## src/rtl/dino_pkg.sv

```systemverilog
// Shared definitions for the Gamepad PMOD button word: the bit position of each
// button and the word a disconnected controller reports.
package dino_pkg;

  localparam int unsigned BTN_W = 12;

  typedef logic [BTN_W-1:0] btn_word_t;

  localparam int unsigned BTN_B      = 11;
  localparam int unsigned BTN_Y      = 10;
  localparam int unsigned BTN_SELECT = 9;
  localparam int unsigned BTN_START  = 8;
  localparam int unsigned BTN_UP     = 7;
  localparam int unsigned BTN_DOWN   = 6;
  localparam int unsigned BTN_LEFT   = 5;
  localparam int unsigned BTN_RIGHT  = 4;
  localparam int unsigned BTN_A      = 3;
  localparam int unsigned BTN_X      = 2;
  localparam int unsigned BTN_L      = 1;
  localparam int unsigned BTN_R      = 0;

  // An unplugged controller pulls every button line high.
  localparam btn_word_t GAMEPAD_ABSENT_WORD = 12'hFFF;

endpackage

```

## src/rtl/gamepad_pmod_receiver_sync_edge_detect.sv

```systemverilog
// Two-flop synchronizer for one asynchronous PMOD pin, followed by a history flop
// and a registered rising-edge detector.
module sync_edge_detect (
  input  logic clk,
  input  logic rst_n,
  input  logic pin_i,
  output logic sync_o,
  output logic rise_o
);

  logic meta_q;
  logic sync_q;
  logic hist_q;
  logic rise_q;

  always_ff @(posedge clk) begin
    if (!rst_n) begin
      meta_q <= 1'b0;
      sync_q <= 1'b0;
      hist_q <= 1'b0;
      rise_q <= 1'b0;
    end else begin
      meta_q <= pin_i;
      sync_q <= meta_q;
      hist_q <= sync_q;
      rise_q <= sync_q & ~hist_q;
    end
  end

  // Level taken from the history flop so it lines up with the registered rise pulse.
  assign sync_o = hist_q;
  assign rise_o = rise_q;

endmodule

```

## src/rtl/gamepad_pmod_receiver.sv

```systemverilog
// Gamepad PMOD serial receiver: shifts the button stream in on pmod_clk, commits the
// selected controller's 12-bit word on pmod_latch, and drops presence on a frame timeout.
module gamepad_pmod_receiver
  import dino_pkg::*;
#(
  parameter int CONTROLLER_SEL = 0,
  parameter int FRAME_BITS     = 24,
  parameter int TIMEOUT_CYCLES = 1000000
) (
  input  logic              clk,
  input  logic              rst_n,
  input  logic              pmod_data,
  input  logic              pmod_clk,
  input  logic              pmod_latch,
  output logic              gamepad_is_present,
  output logic [BTN_W-1:0]  gamepad_buttons,
  output logic              gamepad_start,
  output logic              gamepad_up,
  output logic              gamepad_down,
  output logic              frame_valid,
  output logic              frame_error
);

  localparam int unsigned TW        = $clog2(TIMEOUT_CYCLES + 1);
  localparam logic [TW-1:0] TO_MAX  = TW'(TIMEOUT_CYCLES);
  localparam logic [4:0]  CNT_MAX   = '1;
  localparam logic [4:0]  FRAME_CNT = 5'(FRAME_BITS);

  logic data_sync, data_rise_unused;
  logic clk_sync_unused, clk_rise;
  logic latch_sync_unused, latch_rise;

  sync_edge_detect u_sync_data (
    .clk(clk), .rst_n(rst_n), .pin_i(pmod_data),
    .sync_o(data_sync), .rise_o(data_rise_unused)
  );
  sync_edge_detect u_sync_clk (
    .clk(clk), .rst_n(rst_n), .pin_i(pmod_clk),
    .sync_o(clk_sync_unused), .rise_o(clk_rise)
  );
  sync_edge_detect u_sync_latch (
    .clk(clk), .rst_n(rst_n), .pin_i(pmod_latch),
    .sync_o(latch_sync_unused), .rise_o(latch_rise)
  );

  logic [FRAME_BITS-1:0] shreg_q, shreg_d;
  logic [4:0]            bitcnt_q, bitcnt_d;
  logic [TW-1:0]         to_q, to_d;
  logic                  present_q, present_d;
  btn_word_t             buttons_q, buttons_d;
  logic                  valid_q, valid_d;
  logic                  error_q, error_d;
  btn_word_t             word;

  always_comb begin
    shreg_d   = shreg_q;
    bitcnt_d  = bitcnt_q;
    to_d      = to_q;
    present_d = present_q;
    buttons_d = buttons_q;
    valid_d   = 1'b0;
    error_d   = 1'b0;

    // Shift first so a latch in the same cycle sees the post-shift word and count.
    if (clk_rise) begin
      shreg_d  = {shreg_q[FRAME_BITS-2:0], data_sync};
      bitcnt_d = (bitcnt_q == CNT_MAX) ? CNT_MAX : bitcnt_q + 5'd1;
    end

    word = (CONTROLLER_SEL == 0) ? shreg_d[FRAME_BITS-1 -: BTN_W] : shreg_d[BTN_W-1:0];

    if (latch_rise) begin
      if (bitcnt_d == FRAME_CNT) begin
        valid_d = 1'b1;
        to_d    = '0;
        if (word == GAMEPAD_ABSENT_WORD) begin
          present_d = 1'b0;
          buttons_d = '0;
        end else begin
          present_d = 1'b1;
          buttons_d = word;
        end
      end else begin
        error_d = 1'b1;
      end
      bitcnt_d = '0;
    end

    if (!valid_d) begin
      if (to_q != TO_MAX) to_d = to_q + TW'(1);
      if (to_d == TO_MAX) begin
        present_d = 1'b0;
        buttons_d = '0;
      end
    end
  end

  always_ff @(posedge clk) begin
    if (!rst_n) begin
      shreg_q   <= '0;
      bitcnt_q  <= '0;
      to_q      <= '0;
      present_q <= 1'b0;
      buttons_q <= '0;
      valid_q   <= 1'b0;
      error_q   <= 1'b0;
    end else begin
      shreg_q   <= shreg_d;
      bitcnt_q  <= bitcnt_d;
      to_q      <= to_d;
      present_q <= present_d;
      buttons_q <= buttons_d;
      valid_q   <= valid_d;
      error_q   <= error_d;
    end
  end

  assign gamepad_is_present = present_q;
  assign gamepad_buttons    = buttons_q;
  assign gamepad_start      = buttons_q[BTN_START];
  assign gamepad_up         = buttons_q[BTN_UP];
  assign gamepad_down       = buttons_q[BTN_DOWN];
  assign frame_valid        = valid_q;
  assign frame_error        = error_q;

endmodule

```

## config.mk

```make
export PLATFORM = asap7
export DESIGN_NAME = gamepad_pmod_receiver
export DESIGN_NICKNAME = d
export VERILOG_FILES = /design/src/rtl/dino_pkg.sv /design/src/rtl/gamepad_pmod_receiver_sync_edge_detect.sv /design/src/rtl/gamepad_pmod_receiver.sv
export SDC_FILE = /design/constraint.sdc
export NUM_CORES = 1
export LEC_CHECK = 0
export BUFFER_PORTS_ARGS = -buffer_cell BUFx2_ASAP7_75t_R
export CAP_MARGIN = 10
export CORE_UTILIZATION = 30
export CORNER = WC
export DETAILED_ROUTE_END_ITERATION = 8
export PLACE_DENSITY = 0.5
export SYNTH_ARGS = -nofsm -noshare
export SYNTH_HDL_FRONTEND = slang
export SYNTH_SLANG_ARGS = --single-unit
export TNS_END_PERCENT = 10
```

## constraint.sdc

```tcl
# times in ps, capacitances in fF
create_clock -name clk -period 717 [get_ports clk]
set_clock_uncertainty 10 [all_clocks]
set_input_delay 107.55 -clock clk [delete_from_list [all_inputs] [get_ports clk]]
set_output_delay 107.55 -clock clk [all_outputs]
set_load 1 [all_outputs]
```

## asap7_excerpts/config.mk

```make
# Excerpt of asap7/config.mk
# A value set with ?= is a default, which the design's own settings replace.
export DONT_USE_CELLS          = *x1p*_ASAP7* *xp*_ASAP7*
export DONT_USE_CELLS          += SDF* ICG*
export IO_PLACER_H             ?= M4
export IO_PLACER_V             ?= M5
export PLACE_DENSITY ?= 0.60
export MIN_ROUTING_LAYER       ?= M2
export MIN_CLK_ROUTING_LAYER   ?= M4
export MAX_ROUTING_LAYER       ?= M7
```

## asap7_excerpts/tech.lef

```lef
# Excerpt of asap7/lef/asap7_tech_1x_201209.lef
LAYER M2
  TYPE ROUTING ;
  DIRECTION HORIZONTAL ;
  WIDTH 0.018 ;
  PITCH 0.045 0.036 ;
END M2
LAYER M3
  TYPE ROUTING ;
  DIRECTION VERTICAL ;
  PITCH 0.036 ;
  WIDTH 0.018 ;
END M3
LAYER M4
  TYPE ROUTING ;
  DIRECTION HORIZONTAL ;
  PITCH 0.048 ;
  WIDTH 0.024 ;
END M4
LAYER M5
  TYPE ROUTING ;
  DIRECTION VERTICAL ;
  PITCH 0.048 ;
  WIDTH 0.024 ;
END M5
LAYER M6
  TYPE ROUTING ;
  DIRECTION HORIZONTAL ;
  PITCH 0.064 ;
  WIDTH 0.032 ;
END M6
LAYER M7
  TYPE ROUTING ;
  DIRECTION VERTICAL ;
  PITCH 0.064 ;
  WIDTH 0.032 ;
  TYPE ROUTING ;
  DIRECTION VERTICAL ;
END M7
# Excerpt of asap7/lef/asap7sc7p5t_28_R_1x_220121a.lef
SITE asap7sc7p5t
  CLASS CORE ;
  SIZE 0.054 BY 0.270 ;
END asap7sc7p5t
```

## asap7_excerpts/setRC.tcl

```tcl
# Excerpt of asap7/setRC.tcl
# kohm/um and fF/um, for estimates until the routed wires are extracted.
set_layer_rc -layer M2 -resistance 4.62311E-02 -capacitance 1.84542E-01
set_layer_rc -layer M3 -resistance 3.63251E-02 -capacitance 1.53955E-01
set_layer_rc -layer M4 -resistance 2.03083E-02 -capacitance 1.89434E-01
set_layer_rc -layer M5 -resistance 1.93005E-02 -capacitance 1.71593E-01
set_layer_rc -layer M6 -resistance 1.18619E-02 -capacitance 1.76146E-01
set_layer_rc -layer M7 -resistance 1.25311E-02 -capacitance 1.47030E-01
set_wire_rc -signal -resistance 3.23151E-02 -capacitance 1.73323E-01
set_wire_rc -clock -resistance 5.13971E-02 -capacitance 1.44549E-01
```

## asap7_excerpts/cells.lib

```liberty
/* Parts of the Liberty data used for synthesis and timing (excerpt, values as in the source). It
   holds, for a selection of cell families, the type with the most instances after synthesis (run
   1). It also covers part of the worst setup path after layout (run 1). Some of that path's arcs
   have their delay table, in full. Of an arc's conditions, only those that set its delay on the
   path are kept. All files have the units and conditions of the first. Everything else is left out.
   */
/* asap7/lib/NLDM/asap7sc7p5t_INVBUF_RVT_SS_nldm_220122.lib.gz */
library (asap7sc7p5t_INVBUF_RVT_SS_nldm_211120) {
  delay_model : table_lookup;
  capacitive_load_unit (1,ff);
  leakage_power_unit : "1pW";
  time_unit : "1ps";
  voltage_unit : "1V";
  nom_temperature : 100;
  nom_voltage : 0.63;
  operating_conditions (PVT_0P63V_100C) {
    process : 1;
    temperature : 100;
    voltage : 0.63;
  }
  cell (BUFx2_ASAP7_75t_R) {
    area : 0.0729;
    leakage_power () {
      value : 1885.9;
    }
    pin (Y) {
      direction : output;
      function : "A";
    }
    pin (A) {
      direction : input;
      capacitance : 0.5065;
    }
  }
  cell (INVx1_ASAP7_75t_R) {
    area : 0.04374;
    leakage_power () {
      value : 707.158;
    }
    pin (Y) {
      direction : output;
      function : "!A";
    }
    pin (A) {
      direction : input;
      capacitance : 0.578766;
    }
  }
}
/* asap7/lib/NLDM/asap7sc7p5t_OA_RVT_SS_nldm_211120.lib.gz */
library (asap7sc7p5t_OA_RVT_SS_nldm_211120) {
  lu_table_template (delay_template_7x7_x1) {
    variable_1 : input_net_transition;
    variable_2 : total_output_net_capacitance;
  }
  cell (OA31x2_ASAP7_75t_R) {
    area : 0.2187;
    pin (Y) {
      direction : output;
      function : "(A1 * B1) + (A2 * B1) + (A3 * B1)";
      timing () {
        related_pin : "A3";
        timing_sense : positive_unate;
        timing_type : combinational;
        cell_rise (delay_template_7x7_x1) {
          index_1 ("5, 10, 20, 40, 80, 160, 320");
          index_2 ("1.44, 2.88, 5.76, 11.52, 23.04, 46.08, 92.16");
          values ( \
            "36.4875, 42.6243, 53.1093, 72.2746, 109.447, 183.344, 330.932", \
            "37.7795, 43.9261, 54.4157, 73.5802, 110.757, 184.658, 332.247", \
            "40.6946, 46.8246, 57.309, 76.4643, 113.659, 187.566, 335.158", \
            "47.346, 53.4093, 63.8644, 83.0351, 120.248, 194.174, 341.778", \
            "58.6115, 64.9018, 75.5056, 94.6762, 131.932, 205.867, 353.47", \
            "74.6963, 81.337, 92.1461, 111.622, 149.265, 223.227, 370.778", \
            "98.6567, 106.013, 117.51, 137.285, 174.748, 249.097, 396.822" \
          );
        }
      }
    }
    pin (A1) {
      direction : input;
      capacitance : 0.82115;
    }
    pin (A2) {
      direction : input;
      capacitance : 0.825409;
    }
    pin (A3) {
      direction : input;
      capacitance : 1.00409;
    }
    pin (B1) {
      direction : input;
      capacitance : 0.466158;
    }
  }
}
/* asap7/lib/NLDM/asap7sc7p5t_SEQ_RVT_SS_nldm_220123.lib */
library (asap7sc7p5t_SEQ_RVT_SS_nldm_220123) {
  cell (DFFHQNx1_ASAP7_75t_R) {
    area : 0.2916;
    leakage_power () {
      value : 3148.24;
    }
    pin (QN) {
      direction : output;
      function : "IQN";
    }
    pin (CLK) {
      direction : input;
      capacitance : 0.446638;
    }
    pin (D) {
      direction : input;
      capacitance : 0.524726;
    }
    ff (IQN,IQNN) {
      clocked_on : "CLK";
      next_state : "!D";
    }
  }
}
/* asap7/lib/NLDM/asap7sc7p5t_SIMPLE_RVT_SS_nldm_211120.lib.gz */
library (asap7sc7p5t_SIMPLE_RVT_SS_nldm_211120) {
  lu_table_template (delay_template_7x7_x1) {
    variable_1 : input_net_transition;
    variable_2 : total_output_net_capacitance;
  }
  cell (AND2x2_ASAP7_75t_R) {
    area : 0.08748;
    leakage_power () {
      value : 2258.46;
    }
    pin (Y) {
      direction : output;
      function : "(A * B)";
    }
    pin (A) {
      direction : input;
      capacitance : 0.447496;
    }
    pin (B) {
      direction : input;
      capacitance : 0.490388;
    }
  }
  cell (OR5x1_ASAP7_75t_R) {
    area : 0.11664;
    pin (Y) {
      direction : output;
      function : "(A) + (B) + (C) + (D) + (E)";
      timing () {
        related_pin : "B";
        timing_sense : positive_unate;
        timing_type : combinational;
        cell_fall (delay_template_7x7_x1) {
          index_1 ("5, 10, 20, 40, 80, 160, 320");
          index_2 ("0.72, 1.44, 2.88, 5.76, 11.52, 23.04, 46.08");
          values ( \
            "63.3531, 70.4435, 81.6111, 99.6817, 130.613, 187.711, 299.419", \
            "64.3206, 71.3741, 82.5929, 100.613, 131.57, 188.662, 300.38", \
            "66.0854, 73.1558, 84.3325, 102.435, 133.337, 190.428, 302.153", \
            "69.7528, 76.8357, 87.997, 106.074, 137.014, 194.122, 305.833", \
            "77.7018, 84.7961, 96.0187, 114.054, 145.009, 202.145, 313.858", \
            "89.0034, 96.3263, 107.971, 126.615, 158.249, 215.455, 327.213", \
            "107.093, 114.879, 126.928, 146.015, 177.597, 236.131, 348.375" \
          );
        }
      }
    }
    pin (A) {
      direction : input;
      capacitance : 0.483058;
    }
    pin (B) {
      direction : input;
      capacitance : 0.434739;
    }
    pin (C) {
      direction : input;
      capacitance : 0.433194;
    }
    pin (D) {
      direction : input;
      capacitance : 0.434474;
    }
    pin (E) {
      direction : input;
      capacitance : 0.47167;
    }
  }
  cell (XNOR2x2_ASAP7_75t_R) {
    area : 0.16038;
    pin (Y) {
      direction : output;
      function : "(A * B) + (!A * !B)";
      timing () {
        related_pin : "B";
        timing_sense : negative_unate;
        timing_type : combinational;
        when : "!A";
        cell_rise (delay_template_7x7_x1) {
          index_1 ("5, 10, 20, 40, 80, 160, 320");
          index_2 ("1.44, 2.88, 5.76, 11.52, 23.04, 46.08, 92.16");
          values ( \
            "42.586, 47.8199, 57.4526, 76.1083, 113.078, 186.883, 334.347", \
            "43.8185, 49.056, 58.6787, 77.3377, 114.311, 188.113, 335.565", \
            "46.7809, 52.0103, 61.6559, 80.3066, 117.281, 191.08, 338.547", \
            "52.4053, 57.6436, 67.4198, 85.9809, 122.959, 196.761, 344.239", \
            "60.2124, 65.4359, 75.0696, 93.732, 130.708, 204.499, 351.982", \
            "70.7101, 75.972, 85.6014, 104.289, 141.233, 215.052, 362.546", \
            "83.8617, 89.1498, 98.8614, 117.585, 154.546, 228.452, 375.944" \
          );
        }
      }
    }
    pin (A) {
      direction : input;
      capacitance : 0.902191;
    }
    pin (B) {
      direction : input;
      capacitance : 0.858791;
    }
  }
}
```

# The excerpt's cells in the synthesized netlist (run 1)
[synth_cell_usage]
columns = ["lib_cell", "n", "area_um2"]
rows = [
  ["DFFHQNx1", 75, 21.870],
  ["INVx1", 38, 1.662],
  ["AND2x2", 37, 3.237],
  ["BUFx2", 34, 2.479],
  ["OA31x2", 14, 3.062],
  ["OR5x1", 6, 0.700],
  ["XNOR2x2", 5, 0.802],
  ["types not in the excerpt (23)", 168, 17.452],
  ["all cells", 377, 51.263],
]

# Slew, load and delay along the final worst setup path (run 1)
# Loads are pin plus wire capacitance. Wire resistance can move a delay away from a plain table lookup.
[layout_path_start]
path_kind = "flip-flop to flip-flop"
launch_clock_arrival_ps = 92.3
[layout_arcs]
columns = ["lib_cell", "arc", "edges", "input_wire_delay_ps", "input_slew_ps", "fanout", "load_cap_fF", "arc_delay_ps"]
rows = [
  ["DFFHQNx1", "CLK -> QN", "rise -> fall", 0.0, 34.4, 6, 4.52, 111.4],
  ["OR5x1", "B -> Y", "fall -> fall", 0.4, 73.4, 3, 1.97, 87.5],
  ["OR3x2", "B -> Y", "fall -> fall", 0.2, 40.8, 7, 5.48, 75.9],
  ["OR3x1", "B -> Y", "fall -> fall", 0.9, 45.0, 3, 1.86, 59.0],
  ["XNOR2x2", "B -> Y", "fall -> rise", 0.1, 32.1, 3, 2.39, 53.5],
  ["OR3x1", "C -> Y", "rise -> rise", 0.2, 26.8, 12, 13.96, 111.8],
  ["OA31x2", "A3 -> Y", "rise -> rise", 3.7, 214.0, 1, 0.76, 79.5],
]
[layout_capture]
t_arrival_ps = 676.7
required_time_ps = 780.1
path_slack_ps = 103.3

==> results of run 1 <==
metrics by stage:
step	std cells	util (%)
2_1_floorplan	377	-
3_3_place_gp	466	31.6
3_5_place_dp	466	31.6
4_1_cts	482	32.8
5_1_grt	482	32.8
6_report	482	32.8
critical path: cells and delay by family, from the launching register on:
kind             cells  cell delay (ps)
XOR/XNOR             1               54
AND/OR/NAND/NOR      4              334
AO/OA/AOI/OAI        1               80
flip-flops           1              111
area by class of cell:
cell class	count	area, µm²	area share (%)
tap	96	2.80	5.06
clock inverter	2	0.175	0.316
multi-input combinational	226	24.7	44.7
inverter	38	1.68	3.03
clock buffer	14	1.78	3.22
timing repair buffer	31	2.26	4.09
sequential	75	21.9	39.6
routing by layer:
| layer | share of wire [%] | vias up |
|---|---|---|
| M7 | 0 | - |
| M3 | 50 | 103 |
| M5 | 2.5 | 0 |
| M1 | - | 1286 |
| M4 | 5.5 | 25 |
| M6 | 0 | 0 |
| M2 | 41 | 1715 |
power groups by stage:
stage	logic [mW]	registers, mW	clock network (mW)
final	0.0106	0.101	0.0718
after global routing	0.0113	0.101	0.0757
after CTS	0.0107	0.101	0.0735
after detailed placement	0.0107	0.105	0
after global placement	0.0107	0.105	0
after floorplan	0.0101	0.105	0
flip-flops by register name, summed over array words and instances, names as in the netlist:
register / cells
u_sync_clk.sync_o: 1
gamepad_buttons: 12
u_sync_clk.sync_q: 1
u_sync_latch.meta_q: 1
u_sync_latch.rise_o: 1
frame_error: 1
u_sync_clk.meta_q: 1
u_sync_data.sync_o: 1
to_q: 20
u_sync_data.meta_q: 1
shreg_q: 24
frame_valid: 1
gamepad_is_present: 1
u_sync_latch.sync_q: 1
u_sync_latch.sync_o: 1
bitcnt_q: 5
u_sync_data.sync_q: 1
u_sync_clk.rise_o: 1
cells in the final DEF, fill, tap and decap left out, types with 10 or more instances in the layout:
master	n
AND2x2	37
AND3x1	15
AO21x1	10
AO32x1	12
AOI21x1	12
BUFx2	34
DFFHQNx1	74
INVx1	37
NAND2x1	24
NOR2x1	14
OA211x2	16
OA31x2	14
OR3x1	13
worst paths after layout:
check,startpoint,slack (ps),end
worst max register to register,to_q[1],103,gamepad_buttons[10]
worst min-delay path,pmod_data,33,u_sync_data.meta_q
worst max-delay path,to_q[1],103,gamepad_buttons[10]
worst min register to register,u_sync_data.meta_q,55,u_sync_data.sync_q
kinds of logic after synthesis:
logic type,share of synthesized area (%)
AO/OA/AOI/OAI,19.6
XOR/XNOR,3.16
AND/OR/NAND/NOR,25.5
buffers and inverters,9.10
flip-flops,42.7
==> impl_metrics.env, run 1 <==
export IMPL_fillers=744
export IMPL_yosys_most_used_dff="DFFHQNx1"
export IMPL_hold_path_depth=2
export IMPL_ys_seq_elements=75
export IMPL_crit_path_end_kind="flip-flop"
export IMPL_core_region_area_um2=169
export IMPL_grt_pass1_vias=2951
export IMPL_pwr_share_seq_pct=55.1
export IMPL_layout_drive_gt1_share_pct=36.5
export IMPL_p_clk_share_pct=39.1
export IMPL_area_delta_synth_final_pct=7.88
export IMPL_netlist_top_cells_area="DFFHQNx1 43%, AND2x2 6.3%, OA31x2 6.0%, BUFx2 4.8%, NAND2x1 4.1%"
export IMPL_hold_violations=0
export IMPL_timing_slew_headroom_pct=33.1
export IMPL_synth_cells=377
export IMPL_finalPower_mw=0.184
export IMPL_initial_core_util_pct=30.4
export IMPL_pin_count=23
export IMPL_rows=48
export IMPL_nNetsFinal=386
export IMPL_crit_top_cell="OR3x1"
export IMPL_switching_share_pct=22.4
export IMPL_hp_class="primary input to flip-flop"
export IMPL_cts_root_buf="BUFx4"
export IMPL_synth_most_common_cell="DFFHQNx1"
export IMPL_cts_tree="done"
export IMPL_portBuffers=22
export IMPL_gr_usage_m4_pct=2.16
export IMPL_dp_hpwl_um=617
export IMPL_cts_setup_buffers=0
export IMPL_clk_latency_ps=94
export IMPL_yosysTopAreaCell="DFFHQNx1"
export IMPL_power_density_mw_per_mm2=3320
export IMPL_fin_area_um2=55.3
export IMPL_finalCritPeriodShare_pct=85.6
export IMPL_maxSlewViolCount=0
export IMPL_drt_total_wl_um=853
export IMPL_drt_m2_wl_um=353
export IMPL_vias=3129
export IMPL_synth_area_um2=51.3
export IMPL_ant_nets=0
export IMPL_r2r_cells=6
export IMPL_cts_buffer_depth=2
export IMPL_cp_arrival_ps=677
export IMPL_cts_resized=0
export IMPL_holdWs_ps=33.1
export IMPL_drtIter0Drc=79
export IMPL_preCtsSetupSlack_ps=105
export IMPL_yosys_warnings=1
export IMPL_num_antenna_cells=0
export IMPL_clk_pin_slew_ps=34
export IMPL_synthArstFlopShare_pct=0
export IMPL_drc=0
export IMPL_busiest_layer="M2"
export IMPL_placed_area_um2=53.3
export IMPL_cts_htree_levels=3
export IMPL_tightest_slew_ps=214
export IMPL_dr_wl_m3_um=430
export IMPL_cts_buffers=9
export IMPL_m4_length_um=47
export IMPL_vdd_drop_max_v=0.000802
export IMPL_gp_congestion=0.520
export IMPL_clkSinkCount=75
export IMPL_synth_top_cell_area_share_pct=42.7
export IMPL_max_cap_viol_count=0
export IMPL_synth_fp_nets=382
export IMPL_fin_tns_setup_ps=0
export IMPL_wire_per_inst_um=1.77
export IMPL_gr_total_overflow=0
export IMPL_fmax_ghz=1.63
export IMPL_required_ps=780
export IMPL_synth_cell_type_count=30
export IMPL_grt_util_all_layers_pct=4.84
export IMPL_die_area_um2=227
export IMPL_cp_cell_sequence="OR5x1 -> OR3x2 -> OR3x1 -> XNOR2x2 -> OR3x1 -> OA31x2"
export IMPL_p_sw_mw=0.0411
export IMPL_die_x_um=15.1
export IMPL_grt_max_degree=31
export IMPL_slowest_stage="OR3x1"
export IMPL_p_leak_nw=685
export IMPL_grt_use_m2_pct=10.3
export IMPL_holdBufCountCts=0
export IMPL_synth_common_cells="75 x DFFHQNx1, 38 x INVx1, 37 x AND2x2"
export IMPL_critical_path_class="flip-flop to flip-flop"
export IMPL_yosysSeqAreaShare_pct=42.7
export IMPL_final_setup_worst_slack_ps=103
export IMPL_p_comb_share_pct=5.8
export IMPL_viasPerCell=6.49
export IMPL_period_needed_ps=614
export IMPL_first_pass_iters=3
export IMPL_die_height_um=15.1
export IMPL_p_int_mw=0.142
export IMPL_grt_pass1_wl_um=1400
export IMPL_startpoint_type="flip-flop"
export IMPL_rsz0062_at_grt="false"
export IMPL_status="completed"
export IMPL_use_m3_pct=9.65
export IMPL_synth_area_per_cell_um2=0.136
export IMPL_slowest_delay_ps=112
export IMPL_cp_max_fo=12
export IMPL_finalSetupViolCount=0
No activity file was read; power rests on OpenSTA's default activity.
==> inputs of run 2 (changes only) <==
CELL_PAD_IN_SITES_DETAIL_PLACEMENT = 0   (was default)
CELL_PAD_IN_SITES_GLOBAL_PLACEMENT = 1   (was default)
MAX_ROUTING_LAYER = M5   (was default)
PLACE_DENSITY = 0.58   (was 0.5)
SKIP_CTS_REPAIR_TIMING = 1   (was default)
==> run 2 against run 1 <==
Against the previous run:
- fmax increased by 0.18%
- sequential share of layout area is 0.32 points higher
- register-to-register slack barely moved
- via count down 1.1%
- critical path depth is the same
- wire length up 1.1%
- flip-flop and latch count unchanged
- first-iteration DRC count up 10%
- non-clock buffer count decreased by 1
- clock-buffer cell count shrank 1
- hold slack worse by 0.69 ps
==> impl_metrics.env, run 2 (synthesized netlist as in run 1, its figures left out) <==
export IMPL_status="completed"
export IMPL_clk_latency_ps=92
export IMPL_grt_util_all_layers_pct=6.35
export IMPL_cp_max_fo=12
export IMPL_cp_arrival_ps=689
export IMPL_placed_area_um2=53.3
export IMPL_p_leak_nw=675
export IMPL_cts_htree_levels=3
export IMPL_drt_m2_wl_um=354
export IMPL_wire_per_inst_um=1.80
export IMPL_hp_class="primary input to flip-flop"
export IMPL_slowest_delay_ps=141
export IMPL_finalCritPeriodShare_pct=85.4
export IMPL_cts_tree="done"
export IMPL_layout_commonest_cell="DFFHQNx1"
export IMPL_gp_congestion=0.562
export IMPL_drc=0
export IMPL_grt_pass1_wl_um=1430
export IMPL_switching_share_pct=22.0
export IMPL_drtIter0Drc=87
export IMPL_dr_wl_m3_um=429
export IMPL_rrSetupSlack_ps=104
export IMPL_holdCritStartpoint="pmod_data"
export IMPL_crit_path_end_kind="flip-flop"
export IMPL_largest_register_ffs=24
export IMPL_hold_path_depth=2
export IMPL_r2r_cells=6
export IMPL_rows=48
export IMPL_period_needed_ps=613
export IMPL_clkSinkCount=75
export IMPL_tightest_slew_ps=242
export IMPL_rsz0062_at_grt="false"
export IMPL_p_comb_share_pct=6.1
export IMPL_layout_drive_gt1_share_pct=36.0
export IMPL_fmax_ghz=1.63
export IMPL_p_sw_mw=0.0381
export IMPL_fin_area_um2=54.9
export IMPL_area_delta_synth_final_pct=7.03
export IMPL_worstReg2RegEnd="gamepad_buttons[4]"
export IMPL_vdd_drop_max_v=0.000826
export IMPL_gr_total_overflow=0
export IMPL_finalSetupViolCount=0
export IMPL_grt_pass1_vias=3065
export IMPL_cp_cell_sequence="OR5x1 -> OR4x1 -> OR4x1 -> AO22x1 -> OR5x1 -> OA31x2"
export IMPL_maxSlewViolCount=0
export IMPL_pin_count=23
export IMPL_core_region_area_um2=169
export IMPL_drt_total_wl_um=862
export IMPL_timing_slew_headroom_pct=24.3
export IMPL_portBuffers=22
export IMPL_critical_path_class="flip-flop to flip-flop"
export IMPL_dp_hpwl_um=602
export IMPL_p_clk_share_pct=35.4
export IMPL_fillers=756
export IMPL_required_ps=794
export IMPL_startpoint_type="flip-flop"
export IMPL_m4_length_um=48
export IMPL_max_cap_viol_count=0
export IMPL_initial_core_util_pct=30.4
export IMPL_die_x_um=15.1
export IMPL_hold_path_end="u_sync_data.meta_q"
export IMPL_slowest_stage="OR5x1"
export IMPL_num_antenna_cells=0
export IMPL_hold_violations=0
export IMPL_power_density_mw_per_mm2=3160
export IMPL_cts_buffer_depth=2
export IMPL_nNetsFinal=385
export IMPL_viasPerCell=6.46
export IMPL_die_area_um2=227
export IMPL_p_int_mw=0.135
export IMPL_first_pass_iters=3
export IMPL_die_height_um=15.1
export IMPL_fin_tns_setup_ps=0
export IMPL_reg2reg_from="to_q[1]"
export IMPL_cts_buffers=9
export IMPL_pwr_share_seq_pct=58.5
export IMPL_clk_pin_slew_ps=32
export IMPL_grt_max_degree=51
export IMPL_max_flop_register="shreg_q"
export IMPL_vias=3095
export IMPL_mostFrequentLayoutCells="74 x DFFHQNx1, 37 x INVx1, 37 x AND2x2"
export IMPL_ant_nets=0
export IMPL_cts_root_buf="BUFx4"
-- run 2: routing by layer --
metal | track usage (%) | up-vias | part of all wire (%)
M7 | - | - | 0
M1 | - | 1283 | -
M5 | 1.87 | 0 | 3.4
M6 | - | 0 | 0
M3 | 9.82 | 102 | 50
M4 | 1.84 | 28 | 5.6
M2 | 10.3 | 1682 | 41
-- run 2: worst max path at each step --
stage,cells past startpoint,slack (ps),start,to
6_report,6,104,to_q[1],gamepad_buttons[4]
5_1_grt,6,88,to_q[1],gamepad_buttons[4]
4_1_cts,6,106,to_q[1],gamepad_buttons[10]
3_5_place_dp,6,106,to_q[1],gamepad_buttons[10]
3_3_place_gp,6,109,to_q[1],gamepad_buttons[0]
2_1_floorplan,8,143,to_q[1],gamepad_buttons[1]
-- run 2: critical path: cells and delay by family (launching register included) --
family,cells,cell delay (ps)
AOI/OAI and AO/OA,2,98
DFF,1,110
and+or+nand+nor,4,386
-- run 2: cell type report --
cell class                 count  area [µm²]  share of cell area, %
multi-input combinational    226        24.7                   45.1
sequential                    75        21.9                   39.9
tap                           96        2.80                   5.10
timing repair buffer          30        2.19                   3.99
inverter                      38        1.68                   3.06
clock buffer                  13        1.52                   2.76
clock inverter                 1      0.0729                  0.133
-- run 2: power by group through the flow --
stage | clock [mW] | combinational, mW | sequential, mW
after global routing | 0.0664 | 0.0113 | 0.101
after detailed placement | 0 | 0.0107 | 0.105
after CTS | 0.0630 | 0.0107 | 0.101
after floorplan | 0 | 0.0101 | 0.105
after global placement | 0 | 0.0107 | 0.105
final | 0.0615 | 0.0106 | 0.101
-- run 2: through the flow --
step | power, mW | utilization [%] | cells | setup WS, ps | hold slack [ps]
finish | 0.173 | 32.5 | 479 | 104 | 32.4
global route | 0.179 | 32.5 | 479 | 87.6 | 24.2
CTS | 0.175 | 32.5 | 479 | 106 | 28.9
detailed placement | 0.116 | 31.6 | 465 | 106 | 62.2
global placement | 0.116 | 31.6 | 465 | 109 | 61.9
floorplan | 0.115 | - | 377 | 143 | 61.7
==> inputs of run 3 (changes only) <==
BUFFER_PORTS_ARGS = default   (was -buffer_cell BUFx2_ASAP7_75t_R)
DONT_BUFFER_PORTS = 1   (was default)
PLACE_DENSITY = 0.57   (was 0.58)
SYNTH_HIERARCHICAL = 1   (was default)
SYNTH_MINIMUM_KEEP_SIZE = 0   (was default)
==> run 3 against run 2 <==
Against the previous run:
- register-to-register slack lost 38 ps
- fmax shrank 5.9%
- area after synthesis shrank 5.1%
- clock power grew 11%
- sequential power is essentially flat
- flip-flop and latch count is the same
- die area shrank 4.5%
- first-iteration DRC count grew 13%
- setup slack lost 38 ps
- synthesized cell count shrank 4.2%
- global-route usage shrank 0.47 points
- utilization grew 0.22 points
- largest power group unchanged
==> impl_metrics.env, run 3 <==
export IMPL_grt_max_degree=36
export IMPL_cts_htree_levels=3
export IMPL_die_x_um=14.7
export IMPL_finalPower_mw=0.178
export IMPL_core_region_area_um2=158
export IMPL_cts_tree="done"
export IMPL_dp_hpwl_um=510
export IMPL_maxSlewViolCount=0
export IMPL_finalSetupViolCount=0
export IMPL_cp_cell_sequence="OR3x1 -> OR3x1 -> OR4x1 -> XOR2x2 -> AND5x1 -> AND4x2 -> NOR2x2"
export IMPL_holdCritStartpoint="rst_n"
export IMPL_mostFrequentLayoutCells="75 x DFFHQNx1, 40 x INVx1, 30 x AND2x2"
export IMPL_seqCellArea_um2=21.9
export IMPL_grt_pass1_wl_um=1210
export IMPL_grt_util_all_layers_pct=5.88
export IMPL_max_flop_register="shreg_q"
export IMPL_switching_share_pct=24.5
export IMPL_cp_max_fo=12
export IMPL_rrSetupSlack_ps=66
export IMPL_timing_slew_headroom_pct=31.5
export IMPL_fin_tns_setup_ps=0
export IMPL_synth_area_per_cell_um2=0.135
export IMPL_crit_top_cell="OR3x1"
export IMPL_p_leak_nw=645
export IMPL_placed_area_um2=48.9
export IMPL_reg2reg_from="to_q[4]"
export IMPL_wire_per_inst_um=1.66
export IMPL_portBuffers=0
export IMPL_status="completed"
export IMPL_tightest_slew_ps=219
export IMPL_rsz0062_at_grt="false"
export IMPL_clk_latency_ps=96
export IMPL_synth_cells=361
export IMPL_die_height_um=14.7
export IMPL_hold_path_depth=1
export IMPL_cts_root_buf="BUFx4"
export IMPL_p_sw_mw=0.0436
export IMPL_m4_length_um=32
export IMPL_p_comb_share_pct=4.9
export IMPL_nNetsFinal=356
export IMPL_hp_class="primary input to flip-flop"
export IMPL_required_ps=795
export IMPL_cp_arrival_ps=729
export IMPL_ant_nets=0
export IMPL_layout_drive_gt1_share_pct=32.6
export IMPL_hold_path_end="frame_valid"
export IMPL_drtIter0Drc=98
export IMPL_synth_area_um2=48.6
export IMPL_largest_register_ffs=24
export IMPL_area_delta_synth_final_pct=6.15
export IMPL_cts_buffers=9
export IMPL_pin_count=23
export IMPL_clk_pin_slew_ps=37
export IMPL_drt_total_wl_um=745
export IMPL_p_int_mw=0.134
export IMPL_num_antenna_cells=0
export IMPL_yosys_warnings=35
export IMPL_gp_congestion=0.539
export IMPL_fmax_ghz=1.54
export IMPL_first_pass_iters=3
export IMPL_startpoint_type="flip-flop"
export IMPL_slowest_stage="AND4x2"
export IMPL_slowest_delay_ps=124
export IMPL_p_clk_share_pct=38.4
export IMPL_fillers=746
export IMPL_finalCritPeriodShare_pct=90.8
export IMPL_synth_fp_nets=366
export IMPL_drc=0
export IMPL_r2r_cells=7
export IMPL_drt_m2_wl_um=340
export IMPL_die_area_um2=217
export IMPL_power_density_mw_per_mm2=3450
export IMPL_clkSinkCount=75
export IMPL_initial_core_util_pct=30.9
export IMPL_layout_commonest_cell="DFFHQNx1"
export IMPL_grt_pass1_vias=2581
export IMPL_pwr_share_seq_pct=56.6
export IMPL_vdd_drop_max_v=0.000761
export IMPL_max_cap_viol_count=0
export IMPL_critical_path_class="flip-flop to flip-flop"
export IMPL_fin_area_um2=51.6
export IMPL_viasPerCell=6.04
export IMPL_cts_buffer_depth=2
export IMPL_multiInputGateArea_um2=22.1
export IMPL_holdWs_ps=10.8
export IMPL_dr_wl_m3_um=338
export IMPL_crit_path_end_kind="flip-flop"
export IMPL_vias=2706
export IMPL_hold_violations=0
export IMPL_worstReg2RegEnd="gamepad_buttons[2]"
export IMPL_rows=46
export IMPL_period_needed_ps=651
export IMPL_gr_total_overflow=0
==> run 3: cell count changes in the layout (fill, tap and decap cells not counted), sizes merged, moves of 4 or more <==
cell and delta:
AOI21 -10, AND2 -7, AND3 +4, INV +7, OA31 -14, NOR2 +20, AO32 -12, OA22 +12
OR2 -5, BUF -21, AO21 +8
==> run 3: power groups by stage <==
| stage | logic (mW) | clock network (mW) | registers (mW) |
|---|---|---|---|
| floorplan | 0.00846 | 0 | 0.105 |
| global placement | 0.00813 | 0 | 0.105 |
| detailed placement | 0.00814 | 0 | 0.105 |
| CTS | 0.00818 | 0.0696 | 0.101 |
| global route | 0.00932 | 0.0728 | 0.101 |
| finish | 0.00876 | 0.0684 | 0.101 |
==> run 3: cell type report <==
class / instances / share of cell area (%)
clock buffers: 11 / 2.57
clock inverters: 5 / 1.78
inverters: 43 / 3.73
multi-input cells: 211 / 42.8
flip-flops and latches: 75 / 42.4
well taps: 92 / 5.20
repair buffers: 11 / 1.55
==> run 3: worst max-delay path, delay by kind of cell, from the launching register on <==
kind | cells | cell delay [ps]
AND/OR/NAND/NOR | 6 | 456
flip-flops | 1 | 114
XOR/XNOR | 1 | 54
==> run 3: how the worst max path moves through the flow <==
stage	from	endpoint	slack, ps	cells past startpoint
finish	to_q[4]	gamepad_buttons[2]	66	7
global route	to_q[4]	gamepad_buttons[2]	43	7
CTS	to_q[4]	gamepad_buttons[0]	65	7
detailed placement	to_q[4]	gamepad_buttons[0]	73	7
global placement	to_q[4]	gamepad_buttons[0]	78	7
floorplan	to_q[0]	gamepad_buttons[1]	113	10
==> run 3: routing by layer <==
layer	GRT usage (%)	up-vias	part of all wire, %
M1	-	1149	-
M2	10.3	1458	46
M3	7.97	73	45
M4	1.37	26	4.3
M5	2.66	0	4.6
M6	-	0	0
M7	-	-	0
==> run 3: stage by stage <==
stage                     std cells  utilization, %  setup WS [ps]
after global routing            448            32.7           43.3
final                           448            32.7           66.0
after floorplan                 361               -            113
after global placement          426            31.0           78.4
after CTS                       442            32.5           64.9
after detailed placement        426            31.0           72.9
